`src/rtl/prog_interval_timer.sv`:
```
`default_nettype none
// ============================================================================
// Module      : prog_interval_timer
// Description : Runtime-programmable interval timer. A prescaler divides clk
//               into ticks; done pulses after a programmed number of ticks.
//               One-shot or periodic, with pause, abort and retrigger.
// Revision    : 1.0 - initial release
// ============================================================================
module prog_interval_timer #(
  parameter int PRESCALE_WIDTH = 19,
  parameter int INTERVAL_WIDTH = 8
) (
  input  logic                      clk,
  input  logic                      reset,
  input  logic                      start,
  input  logic                      stop,
  input  logic                      pause,
  input  logic                      periodic,
  input  logic [PRESCALE_WIDTH-1:0] prescale_val,
  input  logic [INTERVAL_WIDTH-1:0] interval_val,
  output logic                      busy,
  output logic                      tick,
  output logic                      done,
  output logic                      cfg_err,
  output logic [INTERVAL_WIDTH-1:0] elapsed
);

  typedef enum logic [1:0] {
    ST_IDLE   = 2'd0,
    ST_RUN    = 2'd1,
    ST_PAUSED = 2'd2
  } state_t;

  state_t                    state_q,   state_d;
  logic [PRESCALE_WIDTH-1:0] pcnt_q,    pcnt_d;
  logic [INTERVAL_WIDTH-1:0] elapsed_q, elapsed_d;
  logic [PRESCALE_WIDTH-1:0] p_q,       p_d;
  logic [INTERVAL_WIDTH-1:0] i_q,       i_d;
  logic                      mode_q,    mode_d;
  logic                      busy_q,    busy_d;
  logic                      tick_q,    tick_d;
  logic                      done_q,    done_d;
  logic                      cfg_err_q, cfg_err_d;

  // Terminal counts of the latched configuration (both are >= 1 whenever
  // the timer is active, so the subtraction never underflows in use).
  logic [PRESCALE_WIDTH-1:0] w_p_last;
  logic [INTERVAL_WIDTH-1:0] w_i_last;
  assign w_p_last = p_q - PRESCALE_WIDTH'(1);
  assign w_i_last = i_q - INTERVAL_WIDTH'(1);

  // Next-state logic: stop > start > pause > counting; pulses default low.
  always_comb begin
    state_d   = state_q;
    pcnt_d    = pcnt_q;
    elapsed_d = elapsed_q;
    p_d       = p_q;
    i_d       = i_q;
    mode_d    = mode_q;
    tick_d    = 1'b0;
    done_d    = 1'b0;
    cfg_err_d = 1'b0;

    if (stop) begin
      state_d   = ST_IDLE;
      pcnt_d    = '0;
      elapsed_d = '0;
    end else if (start) begin
      if ((prescale_val == '0) || (interval_val == '0)) begin
        // Rejected request leaves the running interval untouched.
        cfg_err_d = 1'b1;
      end else begin
        p_d       = prescale_val;
        i_d       = interval_val;
        mode_d    = periodic;
        pcnt_d    = '0;
        elapsed_d = '0;
        state_d   = ST_RUN;
      end
    end else if (state_q != ST_IDLE) begin
      if (pause) begin
        state_d = ST_PAUSED;
      end else begin
        // Leaving PAUSED counts on the same edge pause is seen low.
        state_d = ST_RUN;
        if (pcnt_q == w_p_last) begin
          pcnt_d = '0;
          tick_d = 1'b1;
          if (elapsed_q == w_i_last) begin
            done_d    = 1'b1;
            elapsed_d = '0;
            if (!mode_q) begin
              state_d = ST_IDLE;
            end
          end else begin
            elapsed_d = elapsed_q + INTERVAL_WIDTH'(1);
          end
        end else begin
          pcnt_d = pcnt_q + PRESCALE_WIDTH'(1);
        end
      end
    end

    // busy is registered from the next state so it drops with done.
    busy_d = (state_d != ST_IDLE);
  end

  // State, counters, latched configuration and registered outputs.
  always_ff @(posedge clk) begin
    if (reset) begin
      state_q   <= ST_IDLE;
      pcnt_q    <= '0;
      elapsed_q <= '0;
      p_q       <= '0;
      i_q       <= '0;
      mode_q    <= 1'b0;
      busy_q    <= 1'b0;
      tick_q    <= 1'b0;
      done_q    <= 1'b0;
      cfg_err_q <= 1'b0;
    end else begin
      state_q   <= state_d;
      pcnt_q    <= pcnt_d;
      elapsed_q <= elapsed_d;
      p_q       <= p_d;
      i_q       <= i_d;
      mode_q    <= mode_d;
      busy_q    <= busy_d;
      tick_q    <= tick_d;
      done_q    <= done_d;
      cfg_err_q <= cfg_err_d;
    end
  end

  assign busy    = busy_q;
  assign tick    = tick_q;
  assign done    = done_q;
  assign cfg_err = cfg_err_q;
  assign elapsed = elapsed_q;

endmodule
`default_nettype wire

```
`config.mk`:
```
export PLATFORM = ihp-sg13g2
export DESIGN_NAME = prog_interval_timer
export DESIGN_NICKNAME = d
export VERILOG_FILES = /design/src/rtl/prog_interval_timer.sv
export SDC_FILE = /design/constraint.sdc
export NUM_CORES = 1
export LEC_CHECK = 0
export ABC_AREA = 1
export BUFFER_PORTS_ARGS = -buffer_cell sg13g2_buf_2
export CORE_MARGIN = 20
export CORE_UTILIZATION = 65
export CTS_BUF_LIST = sg13g2_buf_4
export DETAILED_ROUTE_END_ITERATION = 16
export GPL_TIMING_DRIVEN = 0
export PLACE_DENSITY = 0.89
export SYNTH_ARGS = -nofsm -noshare
export SYNTH_HDL_FRONTEND = slang
export SYNTH_SLANG_ARGS = --single-unit
```
`constraint.sdc`:
```
create_clock -name clk -period 3.7 [get_ports clk]
set_input_delay 0.74 -clock clk [delete_from_list [all_inputs] [get_ports clk]]
set_output_delay 0.74 -clock clk [all_outputs]
set_load 0.01 [all_outputs]
```
`ihp-sg13g2_excerpts/config.mk`:
```
# Excerpt of ihp-sg13g2/config.mk
# A value set with ?= is a default, which the design's own settings replace.
export DONT_USE_CELLS += \
sg13g2_lgcp_1 \
sg13g2_sighold \
sg13g2_slgcp_1 \
sg13g2_dfrbp_2
export MIN_ROUTING_LAYER    ?= Metal2
export MAX_ROUTING_LAYER    ?= Metal5
```
`ihp-sg13g2_excerpts/tech.lef`:
```
# Excerpt of ihp-sg13g2/lef/sg13g2_tech.lef
LAYER Metal1
  TYPE ROUTING ;
  DIRECTION HORIZONTAL ;
  PITCH 0.42 ;
  WIDTH 0.16 ;
END Metal1
LAYER Metal2
  TYPE ROUTING ;
  DIRECTION VERTICAL ;
  PITCH 0.48 ;
  WIDTH 0.20 ;
END Metal2
LAYER Metal3
  TYPE ROUTING ;
  DIRECTION HORIZONTAL ;
  PITCH 0.42 ;
  WIDTH 0.20 ;
END Metal3
LAYER Metal4
  TYPE ROUTING ;
  DIRECTION VERTICAL ;
  PITCH 0.48 ;
  WIDTH 0.20 ;
END Metal4
LAYER Metal5
  TYPE ROUTING ;
  DIRECTION HORIZONTAL ;
  PITCH 0.42 ;
  WIDTH 0.20 ;
END Metal5
# Excerpt of ihp-sg13g2/lef/sg13g2_stdcell.lef
SITE CoreSite
  CLASS CORE ;
  SIZE 0.48 BY 3.78 ;
END CoreSite
```
`ihp-sg13g2_excerpts/setRC.tcl`:
```
# Excerpt of ihp-sg13g2/setRC.tcl
# Resistance in kohm and capacitance in pF, per um of wire. Final timing uses extracted values instead.
set_layer_rc -layer Metal2 -resistance 2.53519E-03 -capacitance 1.69121E-04
set_layer_rc -layer Metal3 -resistance 1.54329E-03 -capacitance 1.82832E-04
set_layer_rc -layer Metal4 -resistance 6.31424E-04 -capacitance 1.66454E-04
set_layer_rc -layer Metal5 -resistance 6.84051E-04 -capacitance 8.57431E-05
set_wire_rc -signal -resistance 2.07259E-03 -capacitance 1.73072E-04
set_wire_rc -clock -resistance 2.48603E-03 -capacitance 1.44812E-04
```
`ihp-sg13g2_excerpts/cells.lib`:
```
/* Parts of the Liberty data used for synthesis and timing (excerpt, values as in the source). It
   holds, for a selection of cell families, the type with the most total area after synthesis (run
   1). It also covers part of the worst setup path after layout (run 1). Some of that path's arcs
   have their delay table, in full. The other tables are samples, cut to their first index points.
   Other cells, attributes and tables are omitted. */
/* ihp-sg13g2/lib/sg13g2_stdcell_typ_1p20V_25C.lib */
library (sg13g2_stdcell_typ_1p20V_25C) {
  delay_model : table_lookup;
  capacitive_load_unit (1,pf);
  leakage_power_unit : "1pW";
  time_unit : "1ns";
  voltage_unit : "1V";
  input_threshold_pct_fall : 50;
  input_threshold_pct_rise : 50;
  nom_temperature : 25;
  nom_voltage : 1.2;
  output_threshold_pct_fall : 50;
  output_threshold_pct_rise : 50;
  slew_lower_threshold_pct_fall : 20;
  slew_lower_threshold_pct_rise : 20;
  slew_upper_threshold_pct_fall : 80;
  slew_upper_threshold_pct_rise : 80;
  operating_conditions (sg13g2_stdcell_typ_1p20V_25C) {
    process : 1;
    temperature : 25;
    voltage : 1.2;
  }
  power_lut_template (POWER_7x7ds1) {
    variable_1 : input_transition_time;
    variable_2 : total_output_net_capacitance;
  }
  lu_table_template (TIMING_DELAY_7x7ds1) {
    variable_1 : input_net_transition;
    variable_2 : total_output_net_capacitance;
  }
  power_lut_template (passive_POWER_7x1ds1) {
    variable_1 : input_transition_time;
  }
  cell (sg13g2_buf_1) {
    area : 7.2576;
    pin (X) {
      direction : "output";
      function : "A";
      timing () {
        related_pin : "A";
        timing_sense : positive_unate;
        timing_type : combinational;
        cell_rise (TIMING_DELAY_7x7ds1) {
          index_1 ("0.0186, 0.0966, 0.174, 0.3294, 0.6408, 1.263, 2.5074");
          index_2 ("0.001, 0.0234, 0.039, 0.0648, 0.108, 0.18, 0.3");
          values ( \
            "0.0497009, 0.115315, 0.158891, 0.230819, 0.350969, 0.551218, 0.884669", \
            "0.0829743, 0.149228, 0.192875, 0.26469, 0.385024, 0.585176, 0.91895", \
            "0.103788, 0.170779, 0.214343, 0.286279, 0.406452, 0.606907, 0.940268", \
            "0.132908, 0.202704, 0.246186, 0.317797, 0.437829, 0.63809, 0.971759", \
            "0.172056, 0.249008, 0.292117, 0.363637, 0.483223, 0.683356, 1.01661", \
            "0.224761, 0.315172, 0.358203, 0.429152, 0.5489, 0.747993, 1.08054", \
            "0.295565, 0.406667, 0.45348, 0.525325, 0.64542, 0.845755, 1.1786" \
          );
        }
      }
    }
    pin (A) {
      direction : "input";
      capacitance : 0.00226339;
    }
  }
  cell (sg13g2_dfrbpq_1) {
    area : 48.9888;
    cell_leakage_power : 510.516;
    pin (Q) {
      direction : "output";
      function : "IQ";
    }
    pin (CLK) {
      direction : "input";
      capacitance : 0.00276968;
      internal_power () {
        rise_power (passive_POWER_7x1ds1) {
          index_1 ("0.0186, 0.0966, 0.174");
          values ( \
            "0.0110468, 0.0106605, 0.0106869" \
          );
        }
      }
    }
    pin (D) {
      direction : "input";
      capacitance : 0.00141962;
    }
    pin (RESET_B) {
      direction : "input";
      capacitance : 0.00508666;
    }
    ff (IQ,IQN) {
      clear : "RESET_B'";
      clocked_on : "CLK";
      next_state : "D";
    }
  }
  cell (sg13g2_inv_1) {
    area : 5.4432;
    cell_leakage_power : 63.0032;
    pin (Y) {
      direction : "output";
      function : "!(A)";
    }
    pin (A) {
      direction : "input";
      capacitance : 0.00286745;
    }
  }
  cell (sg13g2_nand2_1) {
    area : 7.2576;
    cell_leakage_power : 81.2456;
    pin (Y) {
      direction : "output";
      function : "!(A*B)";
      internal_power () {
        related_pin : "B";
        rise_power (POWER_7x7ds1) {
          index_1 ("0.0186, 0.0966");
          index_2 ("0.001, 0.0234, 0.039");
          values ( \
            "0.00191815, 0.00206323, 0.00203896", \
            "0.00176814, 0.00192937, 0.00193448" \
          );
        }
      }
    }
    pin (A) {
      direction : "input";
      capacitance : 0.00288593;
    }
    pin (B) {
      direction : "input";
      capacitance : 0.00297812;
    }
  }
  cell (sg13g2_nand2_2) {
    area : 10.8864;
    pin (Y) {
      direction : "output";
      function : "!(A*B)";
      timing () {
        related_pin : "A";
        timing_sense : negative_unate;
        timing_type : combinational;
        cell_fall (TIMING_DELAY_7x7ds1) {
          index_1 ("0.0186, 0.0966, 0.174, 0.3294, 0.6408, 1.263, 2.5074");
          index_2 ("0.001, 0.0468, 0.078, 0.1296, 0.216, 0.36, 0.6");
          values ( \
            "0.027759, 0.128487, 0.194985, 0.3049, 0.488909, 0.795165, 1.30555", \
            "0.0486642, 0.169885, 0.237191, 0.347275, 0.531201, 0.837848, 1.34838", \
            "0.0604594, 0.205843, 0.277278, 0.388975, 0.572965, 0.879277, 1.39052", \
            "0.0763355, 0.262417, 0.345925, 0.467489, 0.655471, 0.962134, 1.4726", \
            "0.099341, 0.346731, 0.452737, 0.598365, 0.809961, 1.12933, 1.64114", \
            "0.131764, 0.467953, 0.607116, 0.796369, 1.05556, 1.42464, 1.97195", \
            "0.178595, 0.631576, 0.82412, 1.07624, 1.41814, 1.88283, 2.53313" \
          );
        }
      }
    }
    pin (A) {
      direction : "input";
      capacitance : 0.00559162;
    }
    pin (B) {
      direction : "input";
      capacitance : 0.00571313;
    }
  }
  cell (sg13g2_nor2_2) {
    area : 10.8864;
    pin (Y) {
      direction : "output";
      function : "!(A+B)";
      timing () {
        related_pin : "B";
        timing_sense : negative_unate;
        timing_type : combinational;
        cell_fall (TIMING_DELAY_7x7ds1) {
          index_1 ("0.0186, 0.0966, 0.174, 0.3294, 0.6408, 1.263, 2.5074");
          index_2 ("0.001, 0.0234, 0.039, 0.0648, 0.108, 0.18, 0.3");
          values ( \
            "0.0197571, 0.0476104, 0.0650549, 0.0937577, 0.141823, 0.221673, 0.354802", \
            "0.0386333, 0.0870498, 0.10944, 0.141944, 0.191559, 0.271936, 0.405015", \
            "0.0485818, 0.112864, 0.141504, 0.180362, 0.23623, 0.320312, 0.454285", \
            "0.060578, 0.150354, 0.188545, 0.239802, 0.308881, 0.40617, 0.549165", \
            "0.0757694, 0.202549, 0.257308, 0.327136, 0.420615, 0.5438, 0.714947", \
            "0.0931214, 0.270547, 0.349765, 0.451501, 0.580804, 0.751288, 0.973879", \
            "0.108972, 0.352664, 0.46555, 0.612956, 0.803258, 1.04346, 1.35258" \
          );
        }
      }
    }
    pin (A) {
      direction : "input";
      capacitance : 0.00580332;
    }
    pin (B) {
      direction : "input";
      capacitance : 0.00560432;
    }
  }
  cell (sg13g2_o21ai_1) {
    area : 9.072;
    cell_leakage_power : 126.64;
    pin (Y) {
      direction : "output";
      function : "!((A1+A2)*B1)";
    }
    pin (A1) {
      direction : "input";
      capacitance : 0.00337155;
    }
    pin (A2) {
      direction : "input";
      capacitance : 0.0033406;
    }
    pin (B1) {
      direction : "input";
      capacitance : 0.00320963;
    }
  }
  cell (sg13g2_xnor2_1) {
    area : 14.5152;
    cell_leakage_power : 194.767;
    pin (Y) {
      direction : "output";
      function : "!(A^B)";
    }
    pin (A) {
      direction : "input";
      capacitance : 0.00562179;
    }
    pin (B) {
      direction : "input";
      capacitance : 0.00508831;
    }
  }
}
```
== The excerpt's cells in the synthesized netlist (run 1) ==
{| class="wikitable"
|+ Cells by type
! library cell !! number !! area of all instances (um2)
|-
| dfrbpq_1 || 61 || 2988.3
|-
| nand2_1 || 96 || 696.7
|-
| xnor2_1 || 30 || 435.5
|-
| o21ai_1 || 43 || 390.1
|-
| inv_1 || 60 || 326.6
|-
| nor2_2 || 14 || 152.4
|-
| buf_1 || 13 || 94.3
|-
| nand2_2 || 4 || 43.5
|-
| other types (19) || 157 || 1507.7
|-
| total || 478 || 6635.1
|}

== Worst setup path after layout (run 1), arc by arc ==
Loads are pin plus wire capacitance. Wire resistance can move a delay away from a plain table lookup.

* Kind: register -> register
* Launch clock arrival: 0.2744 ns

{| class="wikitable"
|+ Arcs
! library cell !! arc !! transitions !! input wire delay (ns) !! slew at the input (ns) !! fanout !! output load (pF) !! cell delay (ns) !! output arrival (ns)
|-
| dfrbpq_1 || CLK to Q || rise to fall || 0.0000 || 0.0359 || 4 || 0.0209 || 0.2112 || 0.4856
|-
| nor2_2 || B to Y || fall to rise || 0.0002 || 0.0716 || 3 || 0.0111 || 0.0799 || 0.5656
|-
| nand4_1 || A to Y || rise to fall || 0.0001 || 0.0690 || 3 || 0.0166 || 0.2016 || 0.7674
|-
| nor3_2 || C to Y || fall to rise || 0.0002 || 0.2109 || 3 || 0.0159 || 0.1659 || 0.9335
|-
| nand4_1 || D to Y || rise to fall || 0.0002 || 0.1524 || 1 || 0.0037 || 0.1439 || 1.0776
|-
| buf_2 || A to X || fall to fall || 0.0000 || 0.0840 || 4 || 0.0186 || 0.1155 || 1.1931
|-
| nor3_2 || C to Y || fall to rise || 0.0002 || 0.0418 || 5 || 0.0255 || 0.1646 || 1.3580
|-
| nand3_1 || A to Y || rise to fall || 0.0004 || 0.1886 || 4 || 0.0180 || 0.2163 || 1.5747
|-
| nand2_1 || B to Y || fall to rise || 0.0001 || 0.1894 || 1 || 0.0049 || 0.0862 || 1.6610
|-
| nand2_1 || A to Y || rise to fall || 0.0000 || 0.0631 || 1 || 0.0038 || 0.0564 || 1.7175
|-
| nand2_1 || A to Y || fall to rise || 0.0000 || 0.0412 || 1 || 0.0038 || 0.0376 || 1.7551
|-
| nand3_1 || C to Y || rise to fall || 0.0000 || 0.0406 || 1 || 0.0088 || 0.1121 || 1.8672
|-
| nor3_2 || C to Y || fall to rise || 0.0001 || 0.0988 || 1 || 0.0063 || 0.0946 || 1.9619
|-
| nand3_1 || A to Y || rise to fall || 0.0001 || 0.0859 || 4 || 0.0193 || 0.1849 || 2.1469
|-
| nand2_2 || A to Y || fall to rise || 0.0003 || 0.1814 || 2 || 0.0102 || 0.0720 || 2.2193
|-
| buf_1 || A to X || rise to rise || 0.0001 || 0.0574 || 8 || 0.0404 || 0.1792 || 2.3986
|-
| nand2_2 || A to Y || rise to fall || 0.0006 || 0.1696 || 1 || 0.0091 || 0.0853 || 2.4844
|-
| buf_8 || A to X || fall to fall || 0.0000 || 0.0620 || 3 || 0.0137 || 0.0882 || 2.5726
|-
| buf_1 || A to X || fall to fall || 0.0002 || 0.0222 || 8 || 0.0408 || 0.1481 || 2.7209
|-
| nand2_2 || A to Y || fall to rise || 0.0002 || 0.1311 || 1 || 0.0094 || 0.0616 || 2.7826
|-
| buf_8 || A to X || rise to rise || 0.0000 || 0.0482 || 2 || 0.0067 || 0.0725 || 2.8552
|-
| buf_1 || A to X || rise to rise || 0.0000 || 0.0185 || 8 || 0.0624 || 0.2228 || 3.0781
|-
| buf_16 || A to X || rise to rise || 0.0017 || 0.2580 || 3 || 0.0257 || 0.1424 || 3.2222
|-
| buf_1 || A to X || rise to rise || 0.0005 || 0.0319 || 8 || 0.0624 || 0.2295 || 3.4522
|-
| nor2_2 || B to Y || rise to fall || 0.0004 || 0.2578 || 1 || 0.0043 || 0.0667 || 3.5193
|}

* Data arrival time: 3.5193 ns
* Data required time: 3.8582 ns
* Slack: 0.3389 ns

==> summary.md, run 1 <==
| Metric | Value |
|---|---|
| XOR/XNOR Fraction of Synth Area | `between 7 and 8%` |
| Final Hold Viols | `0` |
| Largest family of logic cells by synthesized area | `simple AND/OR/NAND/NOR gates` |
| TritonCTS clock tree | `done` |
| Initial Util | `around two thirds` |
| Metal2 WL | `7100 µm` |
| Tapcells | `0` |
| HP Class | `reg2reg` |
| First-pass GRT wire length | `between 20000 and 25000 µm` |
| Synthesized area | `6640 µm²` |
| Metal3 routed WL | `just over 5000 µm` |
| Setup Skew | `5.38 ps` |
| Number of cell rows | `26` |
| Largest net degree at the start of global routing | `17` |
| Crit-path max cell delay | `between 200 and 250 ps` |
| Diodes inserted | `0` |
| Global Route Usage Sum | `9.17%` |
| Seq/Total Area, Yosys | `45.0%` |
| Post-synth cell types | `27` |
| P_leak | `between 150 and 200 nW` |
| Die span in y | `roughly 140 µm` |
| Critical path's top delay family | `simple AND/OR/NAND/NOR gates` |
| Worst skew pair latency | `approximately 280 ps` |
| Cts bufs inserted | `17` |
| Vias per cell | `5.50` |
| Vias in the first global route | `between 3000 and 4000` |
| Clock transition at path regs | `40 ps` |
| Buf+Inv Stages, Crit Path | `8` |
| Ports | `45` |
| Initial antenna violation count | `0` |
| Post-synthesis mux area share | `0%` |
| Clock Path Buffers | `2` |
| Area grow syn2layout | `18.6%` |
| Core Util, Final | `79.5%` |
| Pins over their fanout limit | `1` |
| Fin crit share | `90.8%` |
| Slew Limit Fails | `0` |
| Syn_area_per_cell | `13.9 µm²` |
| Failing checks | `fanout limit` |
| Actual slew at the worst max-slew pin | `between 200 and 300 ps` |
| Slew margin rel. | `around nine tenths` |
| Commonest cells after routing, fill and taps aside | `nand2_1, inv_1, dfrbpq_1, tiehi, buf_2` |
| Metal4 Routed Length | `~700 µm` |
| Vias post-DR | `~3400` |
| Design area | `a little under 8000 µm²` |
| Max frequency | `between 0.2 and 0.3 GHz` |
| Register bit total from synthesis | `~60` |
| Startpoint Class | `register` |
| Mapped Cells | `roughly 480` |
| Detail Placement HPWL | `roughly 10000 µm` |
| Drt pass-1 iters | `4` |
| Drt drc | `0` |
| Synth Flop Type | `dfrbpq_1` |
| PortBufs | `43` |
| Gr ovfl total | `0` |
| Simple-gate share of the synthesized area | `about 29%` |
| Share of cells above drive strength 1 | `between 10 and 15%` |
| Area occupied by multi-input gates | `3120 µm²` |
| Setup TNS Final | `0 ps` |
| Worst-path fanout max | `8` |
| Final setup viols | `0` |
| Total die area | `19900 µm²` |
| Worst setup EP type | `register` |
| Post-route ant nets | `0` |
| Commonest non-fill, non-tap cell in the layout | `nand2_1` |
| CTS root buffer | `buf_4` |
| Gpl congestion | `roughly 0.51` |
| CP max stage cell | `buf_1` |
| Placed Instances | `a little under 600` |
| Fillers | `442` |
| Final #Nets | `653` |
| Min Hold Slack | `308 ps` |
| Total of max-cap violations | `0` |
| Minimum clock period | `between 3000 and 4000 ps` |
| FF/Latch Area | `2990 µm²` |
| Placed instance area | `approximately 7600 µm²` |
| Compound-gate portion of the synthesized area | `roughly 11%` |
| Final wirelength | `between 10000 and 15000 µm` |
| RSZ-0062 raised after global routing | `no` |
| Power per Cell Area | `about 180 nW/µm²` |
| Die width | `141 µm` |
| DR iter-0 viols | `roughly 240` |
| Htree depth | `4` |
| Ys Warns | `1` |
| CP cell instances | `nor2_2 > nand4_1 > nor3_2 > nand4_1 > buf_2 > nor3_2 > nand3_1 > nand2_1 > nand2_1 > nand2_1 > nand3_1 > nor3_2 > nand3_1 > nand2_2 > buf_1 > nand2_2 > buf_8 > buf_1 > nand2_2 > buf_8 > buf_1 > buf_16 > buf_1 > nor2_2` |
| Status | `finished, violations left` |
| WP data required | `between 3000 and 4000 ps` |
| Most frequent CP cell | `buf_1` |
| Core ar. | `9910 µm²` |
| VDD IR max | `1.84 mV` |
| TritonCTS sink count | `61` |
| Fin cells | `around 620` |
| Crit Path Class | `reg2reg` |
| Critical path data arrival time | `roughly 3500 ps` |
| Drt wl/cell | `20.7 µm` |
[metrics by stage]
stage	power, mW	worst slack (ps)
2_1_floorplan	1.05	1550
3_3_place_gp	1.08	1160
3_5_place_dp	1.10	276
4_1_cts	1.41	239
5_1_grt	1.47	28.5
6_report	1.42	339
[worst paths after layout]
kind	from	end	slack, ps	depth (start not counted)
max reg2reg	p_q[1]	pcnt_q[4]	340	24
min reg2reg	i_q[7]	i_q[7]	310	2
max	p_q[1]	pcnt_q[4]	340	24
min	i_q[7]	i_q[7]	310	2
[worst register-to-register path, delay by kind of cell, from the launching register on]
kind | cells | stage delay, ps
AND/OR/NAND/NOR | 16 | 1830
buffers and inverters | 8 | 1200
flip-flops | 1 | 210
[Yosys cell counts (all sizes together) (5+ instances only)]
| library cell | n | area share, % |
|---|---|---|
| inv | 61 | 5.0 |
| nand2b | 8 | 1.1 |
| nor2b | 17 | 2.3 |
| xnor2 | 30 | 6.6 |
| dfrbpq | 61 | 45 |
| buf | 16 | 2.8 |
| a21oi | 33 | 4.6 |
| nor3 | 9 | 1.6 |
| o21ai | 43 | 5.9 |
| nor2 | 48 | 6.0 |
| nand3 | 29 | 4.0 |
| nand2 | 100 | 11 |
| nor4 | 6 | 0.98 |
| nand4 | 5 | 0.82 |
[cell type report]
type	instances	area share [%]
Multi-Input combinational cell	339	39.6
Timing Repair Buffer	63	6.82
Tie cell	61	5.62
Inverter	61	4.24
Buffer	16	2.37
Clock buffer	17	3.14
Sequential cell	61	38.0
Clock inverter	3	0.207
[power breakdown]
part / total (mW) / internal, mW / switching, mW
Combinational: 0.162 / 0.0656 / 0.0964
Clock: 0.324 / 0.169 / 0.155
Sequential: 0.930 / 0.919 / 0.0109
[sequential cells by signal, indices dropped and copies added, names as in the netlist]
signal and cells:
tick 1, i_q 8, mode_q 1, cfg_err 1, busy 1, done 1
state_q 2, p_q 19, elapsed 8, pcnt_q 19
[timing repair]
item	4_1_cts	5_1_grt
resized for setup	0	0
hold buffers	0	0
setup buffers	0	4
endpoints found under the hold margin	0	0
setup endpoints to repair	0	8
[layer usage]
metal / track usage, % / vias to the layer above / part of all wire, %
Metal4: 0.358 / 3 / 5.3
Metal5: 0 / - / 0.24
Metal3: 13.0 / 122 / 39
Metal2: 24.9 / 1492 / 55
Metal1: - / 1800 / -
[cells by family after synthesis]
kind of cell,after synthesis
simple gates,226
compound gates,80
buf+inv,77
flops,61
xor+xnor,33
other cells,1
Power figures use the tool's default switching activity.
==> inputs of run 2 (changes only) <==
==> constraint.sdc (replaced) <==
create_clock -name clk -period 4.1 [get_ports clk]
set_input_delay 0.82 -clock clk [delete_from_list [all_inputs] [get_ports clk]]
set_output_delay 0.82 -clock clk [all_outputs]
set_load 0.01 [all_outputs]
==> run 2 against run 1 <==
Against the previous run: the run still ends with fanout limit unresolved; first-iteration DRC count increased by 9.5%; critical path depth decreased by 1; worst setup slack improved by 290 ps; cell count decreased by 0.64%; flip-flop and latch count unchanged; die area unchanged; core utilization decreased by 0.31 points.
==> summary.md, run 2 (same netlist as run 1, synthesis figures left out) <==
| Metric | Value |
|---|---|
| Status | `finished, violations left (unchanged)` |
| Failing checks | `fanout limit (unchanged)` |
| TritonCTS clock tree | `done (unchanged)` |
| Cts bufs inserted | `17 (unchanged)` |
| Slew Limit Fails | `0 (unchanged)` |
| Share of cells above drive strength 1 | `13.9% (was 14.0%)` |
| Diodes inserted | `0 (unchanged)` |
| Drt wl/cell | `20.7 µm (about the same)` |
| Top Registers | `p_q: 19 flops, pcnt_q: 19 flops (unchanged)` |
| WP data required | `4260 ps (was 3860 ps)` |
| Die width | `141 µm (unchanged)` |
| Worst skew pair latency | `280 ps (about the same)` |
| Placed Instances | `597 (unchanged)` |
| Initial antenna violation count | `0 (unchanged)` |
| First-pass GRT wire length | `20600 µm (unchanged)` |
| Power per Cell Area | `163 nW/µm² (was 180 nW/µm²)` |
| HP Class | `reg2reg (unchanged)` |
| Global Route Usage Sum | `9.17% (unchanged)` |
| Total of max-cap violations | `0 (unchanged)` |
| Placed instance area | `7580 µm² (unchanged)` |
| Largest net degree at the start of global routing | `17 (unchanged)` |
| CTS root buffer | `buf_4 (unchanged)` |
| Fin cells | `617 (was 621)` |
| Worst setup EP type | `register (unchanged)` |
| Setup TNS Final | `0 ps (unchanged)` |
| Clock transition at path regs | `40 ps (about the same)` |
| Gpl congestion | `0.505 (unchanged)` |
| Final Hold Viols | `0 (unchanged)` |
| Commonest non-fill, non-tap cell in the layout | `nand2_1 (unchanged)` |
| Fin crit share | `84.8% (was 90.8%)` |
| Crit Path Class | `reg2reg (unchanged)` |
| Initial Util | `67.0% (unchanged)` |
| Final #Nets | `649 (was 653)` |
| Core ar. | `9910 µm² (unchanged)` |
| VDD IR max | `1.65 mV (was 1.84 mV)` |
| Gr ovfl total | `0 (unchanged)` |
| Number of cell rows | `26 (unchanged)` |
| Post-CTS Resized | `0 (unchanged)` |
| Actual slew at the worst max-slew pin | `286 ps (was 258 ps)` |
| Critical path data arrival time | `3630 ps (was 3520 ps)` |
| Htree depth | `4 (unchanged)` |
| Fillers | `442 (unchanged)` |
| Design area | `7840 µm² (was 7870 µm²)` |
| Ports | `45 (unchanged)` |
| Post-route ant nets | `0 (unchanged)` |
| TritonCTS sink count | `61 (unchanged)` |
| RSZ-0062 raised after global routing | `no (unchanged)` |
| P_leak | `165 nW (was 163 nW)` |
| Setup slack after layout | `624 ps (was 339 ps)` |
| Max frequency | `0.288 GHz (was 0.298 GHz)` |
| Vias in the first global route | `3405 (unchanged)` |
| Clock Path Buffers | `2 (unchanged)` |
| Die span in y | `141 µm (unchanged)` |
| Vias per cell | `5.50 (about the same)` |
| Post-CTS setup buffer count | `0 (unchanged)` |
| PortBufs | `43 (unchanged)` |
| Drt pass-1 iters | `4 (unchanged)` |
| Total die area | `19900 µm² (unchanged)` |
| Final wirelength | `12800 µm (was 12900 µm)` |
| Tapcells | `0 (unchanged)` |
| Minimum clock period | `3480 ps (was 3360 ps)` |
| Drt drc | `0 (unchanged)` |
| Final setup viols | `0 (unchanged)` |
| Detail Placement HPWL | `10300 µm (unchanged)` |
| Setup Skew | `5.61 ps (was 5.38 ps)` |
| Area grow syn2layout | `18.2% (was 18.6%)` |
| Slew margin rel. | `88.6% (was 89.7%)` |
| Pre-CTS setup slack | `676 ps (was 276 ps)` |
| Startpoint Class | `register (unchanged)` |
| DR iter-0 viols | `264 (was 241)` |
| Vias post-DR | `3392 (was 3417)` |
| Pins over their fanout limit | `1 (unchanged)` |
| Count of hold buffers inserted by post-cts repair | `0 (unchanged)` |
| Worst-path fanout max | `8 (unchanged)` |
| Commonest cells after routing, fill and taps aside | `nand2_1, inv_1, dfrbpq_1, tiehi (was nand2_1, inv_1, dfrbpq_1, tiehi, buf_2)` |
run 2: cell types whose count changed in the layout (fill, tap and decap cells not counted), sizes merged:
cell	before	now
buf	96	92
run 2: critical path, stage by stage (launching register included):
cell	delay, ps
dfrbpq_1	210
nor2_2	80
nand4_1	200
nor3_2	160
nand4_1	290
nor3_2	240
nand3_1	230
nand2_1	90
nand2_1	60
nand2_1	40
nand3_1	110
nor3_2	90
nand3_1	190
nand2_2	70
buf_1	180
nand2_2	80
buf_8	90
buf_1	150
nand2_2	60
buf_8	70
buf_1	220
buf_16	140
buf_1	230
nor2_2	70
run 2: layer usage:
metal | up-vias | routed length [µm] | GRT usage (%)
Metal1 | 1791 | - | -
Metal2 | 1480 | 7000 | 24.9
Metal4 | 0 | 695 | 0.358
Metal3 | 121 | 5070 | 13.0
Metal5 | - | 0 | 0
run 2: layout make-up:
| class | instances | area, µm² | share of cell area, % |
|---|---|---|---|
| Inverter | 61 | 334 | 4.26 |
| Sequential cell | 61 | 2990 | 38.1 |
| Multi-Input combinational cell | 339 | 3120 | 39.8 |
| Tie cell | 61 | 443 | 5.65 |
| Buffer | 16 | 187 | 2.38 |
| Timing Repair Buffer | 59 | 506 | 6.46 |
| Clock inverter | 3 | 16.3 | 0.208 |
| Clock buffer | 17 | 247 | 3.15 |
run 2: worst paths after layout:
path / startpoint / endpoint / slack [ps] / cells after the start
max reg2reg: p_q[1] / pcnt_q[4] / 620 / 23
max: p_q[1] / pcnt_q[4] / 620 / 23
min: i_q[7] / i_q[7] / 310 / 2
min reg2reg: i_q[7] / i_q[7] / 310 / 2
run 2: report_power, final:
| group | internal (mW) | total [mW] | switching (mW) |
|---|---|---|---|
| clock | 0.152 | 0.293 | 0.140 |
| combinational | 0.0575 | 0.144 | 0.0863 |
| sequential | 0.829 | 0.839 | 0.00984 |
run 2: metrics by stage:
stage | util, % | power (mW) | hold WS, ps
finish | 79.1 | 1.28 | 311
global route | 79.1 | 1.32 | 322
CTS | 79.1 | 1.28 | 310
detailed placement | 76.5 | 0.988 | 299
global placement | 75.3 | 0.977 | 286
floorplan | - | 0.945 | 267
==> inputs of run 3 (changes only) <==
--- a/config.mk
+++ b/config.mk
@@ -5,14 +5,14 @@
 export SDC_FILE = /design/constraint.sdc
 export NUM_CORES = 1
 export LEC_CHECK = 0
-export ABC_AREA = 1
+export ABC_AREA = 0
 export BUFFER_PORTS_ARGS = -buffer_cell sg13g2_buf_2
 export CORE_MARGIN = 20
-export CORE_UTILIZATION = 65
+export CORE_UTILIZATION = 56
 export CTS_BUF_LIST = sg13g2_buf_4
 export DETAILED_ROUTE_END_ITERATION = 16
 export GPL_TIMING_DRIVEN = 0
-export PLACE_DENSITY = 0.89
+export PLACE_DENSITY = 0.8
 export SYNTH_ARGS = -nofsm -noshare
 export SYNTH_HDL_FRONTEND = slang
 export SYNTH_SLANG_ARGS = --single-unit
==> constraint.sdc (replaced) <==
create_clock -name clk -period 3.1 [get_ports clk]
set_input_delay 0.62 -clock clk [delete_from_list [all_inputs] [get_ports clk]]
set_output_delay 0.62 -clock clk [all_outputs]
set_load 0.01 [all_outputs]
==> run 3 against run 2 <==
Against the previous run: cell count rose by 12%; synthesized cell count increased by 14%; clock skew rose by 2.8 ps; critical endpoint is now pcnt_q[18]; the flow still finishes with violations (fanout limit); critical path type unchanged; core utilization shrank 11 points.
==> summary.md, run 3 <==
| Metric | Value |
|---|---|
| Drt pass-1 iters | `5 (was 4)` |
| Worst-path fanout max | `8 (unchanged)` |
| Crit Path Class | `reg2reg (unchanged)` |
| Seq/Total Area, Yosys | `38.3% (was 45.0%)` |
| Global Route Usage Sum | `9.11% (was 9.17%)` |
| Final #Nets | `725 (was 649)` |
| DR iter-0 viols | `265 (was 264)` |
| Combinational power share | `11.8% (was 11.3%)` |
| Setup Skew | `8.37 ps (was 5.61 ps)` |
| Slew Limit Fails | `0 (unchanged)` |
| Register bit total from synthesis | `61 (unchanged)` |
| Final setup viols | `0 (unchanged)` |
| VDD IR max | `3.97 mV (was 1.65 mV)` |
| Vias in the first global route | `4238 (was 3405)` |
| Buf+Inv Stages, Crit Path | `8 (was 7)` |
| Drt drc | `0 (unchanged)` |
| Setup slack after layout | `372 ps (was 624 ps)` |
| Post-route ant nets | `0 (unchanged)` |
| Pins over their fanout limit | `1 (unchanged)` |
| CP cell instances | `buf_8 > or4_1 > buf_2 > xnor2_1 > mux2_1 > nor4_1 > nand4_1 > buf_8 > buf_1 > o21ai_1 > buf_8 > buf_1 > buf_16 > buf_1 > a21oi_2 (was nor2_2 > nand4_1 > nor3_2 > nand4_1 > nor3_2 > nand3_1 > nand2_1 > nand2_1 > nand2_1 > nand3_1 > nor3_2 > nand3_1 > nand2_2 > buf_1 > nand2_2 > buf_8 > buf_1 > nand2_2 > buf_8 > buf_1 > buf_16 > buf_1 > nor2_2)` |
| Clock Path Buffers | `2 (unchanged)` |
| Commonest non-fill, non-tap cell in the layout | `nand2_1 (unchanged)` |
| Top cells by count, synth | `nand2_1, dfrbpq_1, a21oi_1, buf_1, nand4_1 (was nand2_1, dfrbpq_1, inv_1, o21ai_1, nor2_1)` |
| CP max stage cell | `nor4_1 (was nand4_1)` |
| NetSw | `0.327 mW (was 0.236 mW)` |
| Syn_area_per_cell | `14.3 µm² (was 13.9 µm²)` |
| Die width | `158 µm (was 141 µm)` |
| Actual slew at the worst max-slew pin | `363 ps (was 286 ps)` |
| Crit-path max cell delay | `320 ps (was 290 ps)` |
| HP Class | `reg2reg (unchanged)` |
| Detail Placement HPWL | `12700 µm (was 10300 µm)` |
| Ports | `45 (unchanged)` |
| Die span in y | `158 µm (was 141 µm)` |
| Worst skew pair latency | `280 ps (about the same)` |
| Max frequency | `0.367 GHz (was 0.288 GHz)` |
| Status | `finished, violations left (unchanged)` |
| Clock transition at path regs | `40 ps (about the same)` |
| Core Util, Final | `68.1% (was 79.1%)` |
| Vias per cell | `6.18 (was 5.50)` |
| Synth Flop Type | `dfrbpq_1 (unchanged)` |
| Metal3 routed WL | `7350 µm (was 5070 µm)` |
| RSZ-0062 raised after global routing | `no (unchanged)` |
| Metal4 Routed Length | `904 µm (was 695 µm)` |
| Gr ovfl total | `0 (unchanged)` |
| Top Registers | `p_q: 19 flops, pcnt_q: 19 flops (unchanged)` |
| Area grow syn2layout | `16.4% (was 18.2%)` |
| Pre-CTS setup slack | `443 ps (was 676 ps)` |
| Grt Metal4 use | `0.223% (was 0.358%)` |
| Startpoint Class | `register (unchanged)` |
| Total die area | `25000 µm² (was 19900 µm²)` |
| Share of power burned in registers | `64.6% (was 65.8%)` |
| Initial antenna violation count | `0 (unchanged)` |
| Slew margin rel. | `85.5% (was 88.6%)` |
| Mapped Cells | `544 (was 478)` |
| Total of max-cap violations | `0 (unchanged)` |
| Pint | `1.37 mW (was 1.04 mW)` |
| Critical path's top delay family | `buffers and inverters (was simple AND/OR/NAND/NOR gates)` |
| Critical path data arrival time | `2880 ps (was 3630 ps)` |
| Yosys top cell area share | `38.3% (was 45.0%)` |
| P_leak | `309 nW (was 165 nW)` |
| Number of cell rows | `30 (was 26)` |
| Metal2 WL | `7890 µm (was 7000 µm)` |
| Synthesized area | `7800 µm² (was 6640 µm²)` |
| Largest net degree at the start of global routing | `17 (unchanged)` |
| Failing checks | `fanout limit (unchanged)` |
| CTS root buffer | `buf_4 (unchanged)` |
| Vias post-DR | `4282 (was 3392)` |
| Metal3 Use GR | `15.1% (was 13.0%)` |
| Switching part of the total | `19.3% (was 18.5%)` |
| Fin crit share | `88.0% (was 84.8%)` |
| Post-CTS Resized | `0 (unchanged)` |
| Final Hold Viols | `0 (unchanged)` |
| Drt wl/cell | `23.3 µm (was 20.7 µm)` |
| Gr busiest metal | `Metal2 (unchanged)` |
| Diodes inserted | `0 (unchanged)` |
| Core ar. | `13300 µm² (was 9910 µm²)` |
| Final wirelength | `16100 µm (was 12800 µm)` |
| Setup TNS Final | `0 ps (unchanged)` |
| Metal2 Use GR | `21.9% (was 24.9%)` |
| Ys Warns | `1 (unchanged)` |
| Gpl congestion | `0.547 (was 0.505)` |
| Placed instance area | `8820 µm² (was 7580 µm²)` |
| Htree depth | `4 (unchanged)` |
| Tapcells | `0 (unchanged)` |
| Worst setup EP type | `register (unchanged)` |
| WP data required | `3250 ps (was 4260 ps)` |
| Initial Util | `58.5% (was 67.0%)` |
| Post-CTS setup buffer count | `0 (unchanged)` |
| Power per Cell Area | `187 nW/µm² (was 163 nW/µm²)` |
| Synth top area cells | `dfrbpq_1, nand2_1, a21oi_1 (was dfrbpq_1, nand2_1, xnor2_1)` |
| TritonCTS sink count | `61 (unchanged)` |
| Count of hold buffers inserted by post-cts repair | `0 (unchanged)` |
| Count leader, synth | `nand2_1 (unchanged)` |
| Design area | `9080 µm² (was 7840 µm²)` |
| Post-synth cell types | `35 (was 27)` |
| TritonCTS clock tree | `done (unchanged)` |
| Minimum clock period | `2730 ps (was 3480 ps)` |
| Cts bufs inserted | `17 (unchanged)` |
| Largest area contributor in the netlist | `dfrbpq_1 (unchanged)` |
| First-pass GRT wire length | `26000 µm (was 20600 µm)` |
| PortBufs | `43 (unchanged)` |
| Share of cells above drive strength 1 | `12.6% (was 13.9%)` |
| Clk pwr share | `23.6% (was 22.9%)` |
| Commonest cells after routing, fill and taps aside | `nand2_1, buf_1, dfrbpq_1, tiehi, a21oi_1 (was nand2_1, inv_1, dfrbpq_1, tiehi)` |
| Total Power | `1.69 mW (was 1.28 mW)` |
==> run 3: power by group through the flow <==
stage	logic [mW]	registers, mW	clock network, mW
after global routing	0.220	1.09	0.442
after global placement	0.181	1.11	0
after floorplan	0.137	1.10	0
after detailed placement	0.196	1.11	0
after CTS	0.197	1.09	0.408
final	0.201	1.09	0.400
==> run 3: per-layer routing <==
metal / part of all wire [%] / up-vias
Metal1: - / 2187
Metal2: 49 / 1925
Metal3: 46 / 170
Metal4: 5.6 / 0
Metal5: 0 / -
==> run 3: final timing paths <==
check          from    endpoint  cells after the start  slack [ps]
max          p_q[0]  pcnt_q[18]                     15         370
max reg2reg  p_q[0]  pcnt_q[18]                     15         370
min reg2reg  i_q[7]      i_q[7]                      2         330
min          i_q[7]      i_q[7]                      2         330
==> run 3: tightest hold or removal path: stages, from the launching register on <==
cell	delay, ps
dfrbpq_1	200
nand2_1	40
a21oi_1	50
==> run 3: kinds of logic (layout without fill, tap and decap cells) <==
family	Yosys count	count (layout)	synth area share, %
mux	6	6	1.40
flops	61	61	38.3
compound gates	99	99	13.3
other cells	1	61	0.0930
xor+xnor	37	37	6.88
simple gates	270	270	31.9
buf+inv	70	159	8.14
==> run 3: stage by stage <==
step,instances,hold WS (ps)
6_report,693,329
5_1_grt,693,347
4_1_cts,693,331
3_5_place_dp,673,320
3_3_place_gp,647,307
2_1_floorplan,604,276
==> run 3: cell type report <==
type                    instances  area, µm²
flip-flops and latches         61       2990
multi-input cells             412       4170
clock inverters                 3       16.3
plain buffers                  52        537
repair buffers                 69        579
tie cells                      61        443
inverters                      18       98.0
fillers                       684       4260
clock buffers                  17        247
